## src/rtl/calc_pkg.sv

```systemverilog
// Shared types and constants for the calculator operation sequencer.
// Holds the FSM state enum, one-hot operation codes, digit-enable patterns
// per state and error bit indices. No ports.
package calc_pkg;

  typedef enum logic [2:0] {
    IDLE  = 3'd0,
    ISSUE = 3'd1,
    WAIT  = 3'd2,
    SHOW  = 3'd3,
    HALT  = 3'd4
  } state_t;

  // One-hot operation codes, same bit mapping as the button inputs
  localparam logic [3:0] OP_ADD = 4'b1000;
  localparam logic [3:0] OP_SUB = 4'b0100;
  localparam logic [3:0] OP_MUL = 4'b0010;
  localparam logic [3:0] OP_DIV = 4'b0001;

  // Seven-segment digit enables per state
  localparam logic [3:0] SEG_IDLE  = 4'b0000;
  localparam logic [3:0] SEG_ISSUE = 4'b1100;
  localparam logic [3:0] SEG_WAIT  = 4'b1100;
  localparam logic [3:0] SEG_SHOW  = 4'b1111;
  localparam logic [3:0] SEG_HALT  = 4'b0000;

  // Error flag bit positions
  localparam int unsigned ERR_DIV0    = 0;
  localparam int unsigned ERR_TIMEOUT = 1;

  // Digit enable pattern for a given state
  function automatic logic [3:0] seg_for(input state_t s);
    case (s)
      ISSUE:   seg_for = SEG_ISSUE;
      WAIT:    seg_for = SEG_WAIT;
      SHOW:    seg_for = SEG_SHOW;
      HALT:    seg_for = SEG_HALT;
      default: seg_for = SEG_IDLE;
    endcase
  endfunction

endpackage

```

## src/rtl/calc_sequencer_btn_edge_prio.sv

```systemverilog
// Button rising-edge detector with fixed priority add > sub > mul > div.
// Ports:
//   clk, rst      clock, synchronous active-high reset
//   btn [3:0]     debounced button levels
//   press_c [3:0] one-hot highest-priority new press (combinational)
//   valid_c       at least one new press this cycle (combinational)
module btn_edge_prio
  import calc_pkg::*;
(
  input  logic       clk,
  input  logic       rst,
  input  logic [3:0] btn,
  output logic [3:0] press_c,
  output logic       valid_c
);

  logic [3:0] btn_q;
  logic [3:0] rise;

  // Previous button levels; tracks btn in every state
  always_ff @(posedge clk) begin
    if (rst) btn_q <= '0;
    else     btn_q <= btn;
  end

  assign rise = btn & ~btn_q;

  // Priority encode the rising edges into a single one-hot op
  always_comb begin
    press_c = '0;
    valid_c = |rise;
    if      (rise[3]) press_c = OP_ADD;
    else if (rise[2]) press_c = OP_SUB;
    else if (rise[1]) press_c = OP_MUL;
    else if (rise[0]) press_c = OP_DIV;
  end

endmodule

```

## src/rtl/calc_sequencer.sv

```systemverilog
// Operation sequencer between switch/button inputs and a multi-cycle ALU.
// Latches operands on a button press, issues a one-cycle ALU start, waits
// for done with timeout protection and holds the result for the display.
// Divide-by-zero and timeout halts are left via clr_i.
// Optional build macro CALC_CHAIN_EN: presses from SHOW take operand A
// from the low bits of the held result instead of the switches.
// Ports:
//   clk, rst              clock, synchronous active-high reset
//   sw_i                  operand switches, A = upper half, B = lower half
//   btn_i                 op buttons [3] add [2] sub [1] mul [0] div
//   clr_i                 clear result/errors, return to IDLE
//   alu_done_i, alu_res_i ALU completion pulse and result
//   alu_start_o, alu_op_o ALU start pulse and one-hot op
//   alu_a_o, alu_b_o      latched operands
//   result_o              last captured result
//   seg_sel_o             digit enables
//   err_o                 [0] divide-by-zero, [1] ALU timeout
module calc_sequencer
  import calc_pkg::*;
#(
  parameter int unsigned OPND_W  = 4,
  parameter int unsigned RES_W   = 2 * OPND_W,
  parameter int unsigned TIMEOUT = 64
) (
  input  logic                clk,
  input  logic                rst,
  input  logic [2*OPND_W-1:0] sw_i,
  input  logic [3:0]          btn_i,
  input  logic                clr_i,
  input  logic                alu_done_i,
  input  logic [RES_W-1:0]    alu_res_i,
  output logic                alu_start_o,
  output logic [3:0]          alu_op_o,
  output logic [OPND_W-1:0]   alu_a_o,
  output logic [OPND_W-1:0]   alu_b_o,
  output logic [RES_W-1:0]    result_o,
  output logic [3:0]          seg_sel_o,
  output logic [1:0]          err_o
);

  localparam int unsigned CNT_W = $clog2(TIMEOUT);

  state_t              state_q, state_next;
  logic [CNT_W-1:0]    cnt_q, cnt_next;
  logic [RES_W-1:0]    result_next;
  logic [1:0]          err_next;
  logic [OPND_W-1:0]   a_next, b_next;
  logic [3:0]          op_next;
  logic [3:0]          press_c;
  logic                press_valid_c;
  logic [OPND_W-1:0]   sw_a, sw_b;

  assign sw_a = sw_i[2*OPND_W-1:OPND_W];
  assign sw_b = sw_i[OPND_W-1:0];

  btn_edge_prio u_btn (
    .clk     (clk),
    .rst     (rst),
    .btn     (btn_i),
    .press_c (press_c),
    .valid_c (press_valid_c)
  );

  // State and output registers; outputs follow the next state so they are
  // aligned with the state they describe
  always_ff @(posedge clk) begin
    if (rst) begin
      state_q     <= IDLE;
      cnt_q       <= '0;
      result_o    <= '0;
      err_o       <= '0;
      alu_a_o     <= '0;
      alu_b_o     <= '0;
      alu_op_o    <= '0;
      alu_start_o <= 1'b0;
      seg_sel_o   <= '0;
    end else begin
      state_q     <= state_next;
      cnt_q       <= cnt_next;
      result_o    <= result_next;
      err_o       <= err_next;
      alu_a_o     <= a_next;
      alu_b_o     <= b_next;
      alu_op_o    <= (state_next == ISSUE || state_next == WAIT) ? op_next : 4'b0000;
      alu_start_o <= (state_next == ISSUE);
      seg_sel_o   <= seg_for(state_next);
    end
  end

  // Next-state and datapath decisions
  always_comb begin
    state_next  = state_q;
    cnt_next    = '0;
    result_next = result_o;
    err_next    = err_o;
    a_next      = alu_a_o;
    b_next      = alu_b_o;
    op_next     = alu_op_o;

    if (clr_i) begin
      // Any coincident press is dropped; operands stay latched
      state_next  = IDLE;
      result_next = '0;
      err_next    = '0;
    end else begin
      case (state_q)
        IDLE, SHOW: begin
          if (press_valid_c) begin
`ifdef CALC_CHAIN_EN
            a_next = (state_q == SHOW) ? result_o[OPND_W-1:0] : sw_a;
`else
            a_next = sw_a;
`endif
            b_next  = sw_b;
            op_next = press_c;
            if (press_c == OP_DIV && sw_b == '0) begin
              state_next         = HALT;
              err_next[ERR_DIV0] = 1'b1;
            end else begin
              state_next = ISSUE;
            end
          end
        end
        ISSUE: state_next = WAIT;
        WAIT: begin
          // Done wins over a timeout in the same cycle
          if (alu_done_i) begin
            result_next = alu_res_i;
            state_next  = SHOW;
          end else if (cnt_q == CNT_W'(TIMEOUT - 1)) begin
            state_next            = HALT;
            err_next[ERR_TIMEOUT] = 1'b1;
          end else begin
            cnt_next = cnt_q + CNT_W'(1);
          end
        end
        HALT:    state_next = HALT;
        default: state_next = IDLE;
      endcase
    end
  end

endmodule
```

## config.mk

```make
export PLATFORM = asap7
export DESIGN_NAME = calc_sequencer
export DESIGN_NICKNAME = d
export VERILOG_FILES = /design/src/rtl/calc_pkg.sv /design/src/rtl/calc_sequencer_btn_edge_prio.sv /design/src/rtl/calc_sequencer.sv
export SDC_FILE = /design/constraint.sdc
export NUM_CORES = 1
export LEC_CHECK = 0
export BUFFER_PORTS_ARGS = -buffer_cell BUFx2_ASAP7_75t_R
export CAP_MARGIN = 40
export CORE_AREA = 2 2 11.9 12.1
export CORNER = BC
export DETAILED_ROUTE_END_ITERATION = 6
export DIE_AREA = 0 0 13.9 14.1
export PLACE_DENSITY = 0.51
export SLEW_MARGIN = 40
export SYNTH_ARGS = -nofsm -noshare
export SYNTH_HDL_FRONTEND = slang
export SYNTH_SLANG_ARGS = --single-unit
```

## constraint.sdc

```tcl
# times in ps, capacitances in fF
create_clock -name clk -period 205 [get_ports clk]
set_clock_uncertainty 5 [all_clocks]
set_input_delay 20.5 -clock clk [delete_from_list [all_inputs] [get_ports clk]]
set_output_delay 20.5 -clock clk [all_outputs]
set_load 2 [all_outputs]
```

# Word level (Yosys, flattened, before mapping)
# Index checks and enable logic that the tools add are counted.
# totals
reg_bits,40
elab_cells,52
# classes
addsub,1
eq_ne,9
n_mux,11
bitwise,6
n_reduce_logical,14
# ops
operator,n
2-to-1 mux 3 bit,5
== test 3 x 2 -> 1 bit (second input constant),4
2-to-1 mux 4 bit,3
case mux 3 bit (4 select lines),1
AND reduction 3 bit,3
case mux 4 bit (2 select lines),1
OR reduction 2 bit,4
adder 6 x 1 -> 6 bit (second input constant),1
== test 3 x 1 -> 1 bit (second input constant),2
== test 6 bit (second input constant),1
OR reduction 5 bit,1
bitwise AND 4 bit,1
== test 4 x 1 -> 1 bit (second input constant),1
logical NOT 4 bit,1
NOT 1 bit,4
NOT 4 bit,1
OR reduction 4 bit,1
== test 3 bit (second input constant),1
logical NOT 3 bit,1
AND reduction 2 bit,1
logical AND 1 bit,1
logical OR 1 bit,1
2-to-1 mux 1 bit,1

# Logic depth before layout (Yosys ltp)
# Gate-level depths: netlist (run 1).
# logic_depth
depth_word,16
depth_mapped,6
ltp_nobuf,5

# Hierarchy
# Synthesis (run 1) repeated with hierarchy kept, for this count alone.
# hier_totals
hier_cells,186
area_unflattened_um2,24.422
# by_module_without_submodules
mod,n_inst,cells_each,area_each_um2,seq_area_each_um2
calc_sequencer,1,168,21.928,9.914
btn_edge_prio,1,18,2.493,1.166

# Least setup slack after synthesis (run 1)
# OpenSTA, ideal clock, no wires.
# synth_path
path_kind,flip-flop to flip-flop
start,register cnt_q[0]
end,register alu_op_o[3]
t_arrival_ps,173.0
slack_ps,11.8
path_stages_with_launch,6
n_path_buf,0
synth_period_minus_slack_ps,193.2
cell_sequence,DFFHQNx1 -> OR5x1 -> OR3x1 -> AOI22x1 -> AND3x1 -> OA211x2
# synth_between
elab_chain_cells,9
word_cells_on_any_way,10
classes_between,eq/ne (3); mux (4); bitwise (1); reduce/logical (2)
# synth_lines
item,line,text
start: declaration,calc_sequencer.sv:44,"logic [CNT_W-1:0] cnt_q, cnt_next;"
start signal: assignment,calc_sequencer.sv:79,cnt_q <= cnt_next;
== test 6 bit (*),calc_sequencer.sv:130,end else if (cnt_q == CNT_W'(TIMEOUT - 1)) begin
2-to-1 mux 3 bit (*),calc_sequencer.sv:130,
2-to-1 mux 3 bit (*),calc_sequencer.sv:127,if (alu_done_i) begin
case mux 3 bit (4 select lines) (*),calc_sequencer.sv:106,case (state_q)
2-to-1 mux 3 bit (*),calc_sequencer.sv:100,if (clr_i) begin
== test 3 x 1 -> 1 bit or == test 3 x 2 -> 1 bit (tied branches),calc_sequencer.sv:84,alu_op_o <= (state_next == ISSUE || state_next == WAIT) ? op_next : 4'b0000;
logical OR 1 bit (*),calc_sequencer.sv:84,
NOT 1 bit (no source line) (*),-,
OR reduction 2 bit (no source line) (*),-,
end signal: assignment,calc_sequencer.sv:84,
end: declaration,calc_sequencer.sv:33,"output logic [3:0] alu_op_o,"
# Every way passes the cells marked *; elsewhere a longest branch is shown, timed or not.
# A chain may end at the register's enable or synchronous reset.

# Worst setup path after layout (run 1)
# layout_path
start,register state_q[1]
end,register alu_op_o[0]
# layout_between
elab_chain_cells,8
word_cells_on_any_way,17
classes_between,eq/ne (6); mux (5); bitwise (1); reduce/logical (5)
# layout_lines
item,line,text
start: declaration,calc_sequencer.sv:43,"state_t state_q, state_next;"
start signal: assignment,calc_sequencer.sv:78,state_q <= state_next;
== test 3 x 2 -> 1 bit (tied with other cells),calc_sequencer.sv:106,
OR reduction 2 bit or 2-to-1 mux 3 bit (tied branches),"calc_sequencer.sv:106, calc_sequencer.sv:127",
case mux 3 bit (4 select lines),calc_sequencer.sv:106,
2-to-1 mux 3 bit,calc_sequencer.sv:100,
== test 3 x 1 -> 1 bit or == test 3 x 2 -> 1 bit (tied branches),calc_sequencer.sv:84,
logical OR 1 bit,calc_sequencer.sv:84,
NOT 1 bit (no source line),-,
OR reduction 2 bit (no source line),-,
# Several ways; a longest one is shown, not always the timed one.

==> results of run 1 <==
-- per-layer routing --
layer  global-route usage, %  vias to the layer above  part of all wire (%)
M7                         0                        -                     0
M6                         0                        0                     0
M5                     2.017                        0                   7.4
M4                     1.302                       40                   7.6
M3                     6.264                       91                    45
M2                     6.905                      933                    39
M1                         -                      765                     -
-- cells in the final DEF, fill, tap and decap left out, types with 2 or more instances in the layout --
| cell | synthesis | routed |
|---|---|---|
| AO21x1 | 13 | 13 |
| OR2x2 | 3 | 3 |
| INVx1 | 31 | 31 |
| BUFx2 | 7 | 80 |
| OAI21x1 | 2 | 2 |
| NAND2x1 | 18 | 18 |
| BUFx3 | 1 | 9 |
| XOR2x2 | 2 | 2 |
| AND5x1 | 2 | 2 |
| DFFHQNx1 | 38 | 38 |
| AOI21x1 | 4 | 4 |
| AND2x2 | 13 | 13 |
| OA211x2 | 21 | 21 |
| AND3x1 | 7 | 7 |
| OR4x1 | 2 | 2 |
| OR3x1 | 2 | 2 |
| OR5x1 | 2 | 2 |
| OA21x2 | 2 | 2 |
-- critical path, stage by stage (launching register included) --
cell,delay [ps]
DFFHQNx1,51
INVx1,17
AND3x1,29
AO221x2,32
AND3x1,26
OA211x2,22
-- power by group --
group / internal, uW / leakage [uW] / switching [uW]
clock network: 83.7 / 0.000576 / 93.4
logic: 55.8 / 0.0128 / 48.4
registers: 292 / 0.00620 / 5.05
total: 431 / 0.0196 / 147
-- flip-flops by register name, indices dropped and copies added, names as in the netlist, 2 cells and up --
register and cells:
alu_op_o 4, state_q 3, result_o 8, seg_sel_o 2, u_btn.btn_q 4, alu_b_o 4, cnt_q 6, alu_a_o 4
err_o 2
-- how the worst max path moves through the flow --
stage,start,end,slack (ps),depth (start not counted)
finish,state_q[1],alu_op_o[0],14,5
global route,state_q[1],alu_op_o[1],9,5
detailed placement,state_q[1],alu_op_o[1],14,5
global placement,state_q[1],alu_op_o[2],14,5
CTS,state_q[1],alu_op_o[2],15,5
floorplan,cnt_q[0],alu_op_o[3],12,5
-- stage by stage --
| stage | util (%) | area (um^2) |
|---|---|---|
| floorplan | - | 23.59 |
| global placement | 30.75 | 29.38 |
| detailed placement | 30.75 | 29.38 |
| CTS | 33.26 | 31.77 |
| global route | 33.41 | 31.92 |
| finish | 33.41 | 31.92 |
-- synthesized netlist by cell type, types with 3 or more instances --
master,number,area [um^2]
AO21x1,13,1.137
AND3x1,7,0.6124
AOI21x1,4,0.4666
AND2x2,13,1.137
NAND2x1,18,1.575
BUFx2,7,0.5103
OR2x2,3,0.2624
INVx1,31,1.356
DFFHQNx1,38,11.08
OA211x2,21,2.449
-- kinds of logic (layout without fill, tap and decap cells) --
group                  after synthesis  count (layout)  share of synthesized area [%]
AND/OR/NAND/NOR                     53              53                          20.52
buffers and inverters               40             122                          8.900
flip-flops                          38              38                          46.97
AO/OA/AOI/OAI                       46              46                          21.57
XOR/XNOR                             3               3                          2.040
-- what timing repair did --
action,4_1_cts,5_1_grt
hold buffers,22,2
endpoints found under the hold margin,22,2
setup endpoints to repair,0,0
-- final cells by class --
cell class	count	area, um^2
inverters	31	1.356
repair buffers	83	6.182
well taps	72	2.100
clock buffers	8	0.7873
multi-input cells	102	10.41
flip-flops and latches	38	11.08
fillers	486	63.61
==> impl_metrics.env, run 1 <==
export IMPL_endpoint_kind="register"
export IMPL_syn_inst=180
export IMPL_clk_latency_ps=39
export IMPL_hpwl_um=416.4
export IMPL_fp_dieH_um=14.10
export IMPL_route_m4_wl_um=41
export IMPL_wl_m2_um=213
export IMPL_totalPowerFinal_uw=577.9
export IMPL_critPathKind="reg -> reg"
export IMPL_dr_wl_m3_um=245
export IMPL_ys_types=28
export IMPL_ctsResizeCount=0
export IMPL_vias_per_cell=5.476
export IMPL_min_period_over_period_pct=93.35
export IMPL_n_antenna_cell=0
export IMPL_r2r_slack_ps=14
export IMPL_numCtsBuffers=5
export IMPL_drc=0
export IMPL_final_nets=285
export IMPL_area_growth_pct=35.29
export IMPL_die_area_um2=196.0
export IMPL_min_path_cells=3
export IMPL_worstReg2RegEnd="alu_op_o[0]"
export IMPL_hold_path_class="in -> reg"
export IMPL_fin_ws_ps=13.63
export IMPL_worst_hold_startpoint="btn_i[2]"
export IMPL_syn_avg_cell_area_um2=0.1311
export IMPL_path_clk_slew_ps=25
export IMPL_wl_per_cell_um=1.617
export IMPL_timing_hold_ws_ps=3.225
export IMPL_io_buffer_count=50
export IMPL_vdd_ir_drop_max_mv=4.240
export IMPL_whs_endpoint="u_btn.btn_q[2]"
export IMPL_outcome="completed"
export IMPL_fmax_ghz=5.225
export IMPL_cellLeakagePower_uw=0.01960
export IMPL_synth_nets=204
export IMPL_coreArea_um2=95.53
export IMPL_drt_iter0_drc=30
export IMPL_worstPathRequired_ps=231
export IMPL_rsz0062_at_grt="no"
export IMPL_numPlacedInstances=302
export IMPL_cts_buffer_depth=2
export IMPL_finalNonFillerCells=334
export IMPL_die_w_um=13.90
export IMPL_initial_core_util_pct=24.69
export IMPL_drt_total_wl_um=540
export IMPL_drv_slew=0
export IMPL_r2r_start="state_q[1]"
export IMPL_vias=1829
export IMPL_grt_util_all_layers_pct=3.352
export IMPL_fin_crit_ps=191.4
export IMPL_cp_max_fo=5
export IMPL_layout_drive_gt1_share_pct=52.67
export IMPL_power_density_mw_per_mm2=18110
export IMPL_synth_area_um2=23.59
export IMPL_grt_max_degree=17
export IMPL_io_pins=51
export IMPL_arrival_ps=217
export IMPL_postCtsSetupBuffers=0
export IMPL_first_pass_iters=4
export IMPL_tightest_slew_ps=51.53
export IMPL_gp_congestion=0.5602
export IMPL_h_tree_depth=2
export IMPL_setup_viol=0
export IMPL_grt_overflow_total=0
export IMPL_cts_tree="built"
export IMPL_synth_ff_type="DFFHQNx1"
export IMPL_synth_seq_area_share_pct=46.97
export IMPL_root_buffer="BUFx2"
export IMPL_grt_pass1_wl_um=843
export IMPL_tns_ps=0
export IMPL_drv_cap=0
export IMPL_numClockSinks=38
export IMPL_start_kind="register"
export IMPL_synthArstFlopShare_pct=0
export IMPL_postSynthRegisterBits=38
export IMPL_hold_violations=0
export IMPL_slew_headroom_pct=83.90
export IMPL_antenna_left=0
export IMPL_rr_worst_depth=5
export IMPL_dp_slack_ps=14.14
export IMPL_rows=36
export IMPL_grt_pass1_vias=1752
export IMPL_yosysWarningCount=1
No activity file was read; power rests on OpenSTA's default activity.
==> inputs of run 2 (changes only) <==
PLACE_DENSITY = unset   (was 0.51)
PLACE_DENSITY_LB_ADDON = 0.15   (was unset)
REMOVE_ABC_BUFFERS = 1   (was unset)
==> run 2 against run 1 <==
Net effect: fmax decreased by 1.0%; utilization decreased by 0.18 points; first-iteration DRC count increased by 13%; cell area decreased by 0.55%; critical endpoint is now alu_b_o[0]; largest cell class unchanged.
==> impl_metrics.env, run 2 (synthesized netlist as in run 1, its figures left out) <==
export IMPL_start_kind="register"
export IMPL_top_register="result_o"
export IMPL_ctsResizeCount=0
export IMPL_hold_violations=0
export IMPL_r2r_start="state_q[1]"
export IMPL_cts_buffer_depth=2
export IMPL_initial_core_util_pct=24.69
export IMPL_coreArea_um2=95.53
export IMPL_h_tree_depth=2
export IMPL_layout_commonest_cell="BUFx2"
export IMPL_clk_latency_ps=38
export IMPL_rows=36
export IMPL_multi_input_area_um2=10.41
export IMPL_worstPathRequired_ps=231
export IMPL_io_pins=51
export IMPL_cp_max_fo=8
export IMPL_fmax_ghz=5.171
export IMPL_totalPowerFinal_uw=536.3
export IMPL_vias_per_cell=5.449
export IMPL_cellLeakagePower_uw=0.01950
export IMPL_critPathKind="reg -> reg"
export IMPL_min_period_over_period_pct=94.33
export IMPL_numCtsBuffers=5
export IMPL_dp_slack_ps=9.488
export IMPL_final_nets=286
export IMPL_mostFrequentLayoutCells="80 x BUFx2, 38 x DFFHQNx1, 31 x INVx1, 21 x OA211x2, 18 x NAND2x1"
export IMPL_vdd_ir_drop_max_mv=3.981
export IMPL_root_buffer="BUFx2"
export IMPL_grt_pass1_vias=1877
export IMPL_layout_drive_gt1_share_pct=52.67
export IMPL_die_area_um2=196.0
export IMPL_fin_ws_ps=11.62
export IMPL_hpwl_um=425.5
export IMPL_wl_per_cell_um=1.617
export IMPL_outcome="completed"
export IMPL_crit_buf_inv=1
export IMPL_grt_overflow_total=0
export IMPL_gp_congestion=0.5229
export IMPL_r2r_slack_ps=12
export IMPL_hold_path_class="in -> reg"
export IMPL_first_pass_iters=2
export IMPL_drt_iter0_drc=34
export IMPL_path_clk_slew_ps=25
export IMPL_cp_slowest_cell="DFFHQNx1"
export IMPL_arrival_ps=219
export IMPL_worst_hold_startpoint="btn_i[2]"
export IMPL_grt_pass1_wl_um=862
export IMPL_path_cells="XNOR2x2 > AND3x1 > NAND2x1 > BUFx3 > OA211x2"
export IMPL_crit_family="simple AND/OR/NAND/NOR gates"
export IMPL_timing_hold_ws_ps=3.254
export IMPL_area_growth_pct=34.55
export IMPL_rsz0062_at_grt="no"
export IMPL_rr_worst_depth=5
export IMPL_die_w_um=13.90
export IMPL_tns_ps=0
export IMPL_drv_cap=0
export IMPL_numClockSinks=38
export IMPL_min_path_cells=3
export IMPL_largest_reg_flops=8
export IMPL_fp_dieH_um=14.10
export IMPL_whs_endpoint="u_btn.btn_q[2]"
export IMPL_n_antenna_cell=0
export IMPL_setup_viol=0
export IMPL_slowest_delay_ps=51
export IMPL_drt_total_wl_um=540
export IMPL_seqCellArea_um2=11.08
export IMPL_top_regs="result_o: 8 flops, cnt_q: 6 flops"
export IMPL_hold_buffers=23
export IMPL_cts_tree="built"
export IMPL_grt_util_all_layers_pct=3.431
export IMPL_endpoint_kind="register"
export IMPL_worstReg2RegEnd="alu_b_o[0]"
export IMPL_fin_crit_ps=193.4
export IMPL_grt_max_degree=17
export IMPL_power_density_mw_per_mm2=16900
export IMPL_fillers=465
export IMPL_io_buffer_count=50
export IMPL_postCtsSetupBuffers=0
export IMPL_tightest_slew_ps=48.90
export IMPL_drv_slew=0
export IMPL_slew_headroom_pct=84.72
export IMPL_vias=1820
export IMPL_antenna_left=0
export IMPL_drc=0
run 2: layout make-up:
type | instances | share of cell area, %
Inverter | 31 | 4.272
Clock buffer | 7 | 1.608
Tap cell | 72 | 6.615
Timing Repair Buffer | 84 | 19.80
Multi-Input combinational cell | 102 | 32.80
Sequential cell | 38 | 34.91
run 2: how the worst max path moves through the flow:
stage                     startpoint     endpoint  cells after the start
after floorplan           state_q[2]  alu_op_o[1]                      5
after global placement    state_q[1]   alu_b_o[1]                      5
after detailed placement  state_q[1]   alu_b_o[1]                      5
after CTS                 state_q[1]   alu_b_o[0]                      5
after global routing      state_q[1]   alu_b_o[0]                      5
final                     state_q[1]   alu_b_o[0]                      5
run 2: worst reg2reg max path, stage delays in order, from the launching register on:
cell and delay [ps]:
DFFHQNx1 51, XNOR2x2 30, AND3x1 27, NAND2x1 32
BUFx3 22, OA211x2 19
run 2: report_power, final:
group	switching [uW]	internal, uW	total [uW]
logic	49.1	56.7	106
registers	4.61	292	296
clock network	88.9	45.5	134
run 2: layer usage:
metal,track usage (%),part of all wire (%),up-vias,routed length (um)
M1,-,-,766,-
M2,6.135,36,923,196
M3,7.083,48,85,258
M4,1.622,7.0,46,38
M5,1.954,8.7,0,47
M6,0,0,0,0
M7,0,0,-,0
run 2: stage by stage:
stage                     cell area [um^2]  std cells  util (%)
final                                31.74        334     33.23
after floorplan                      22.85        171         -
after global routing                 31.74        334     33.23
after CTS                            31.74        334     33.23
after detailed placement             29.55        304     30.94
after global placement               29.55        304     30.94
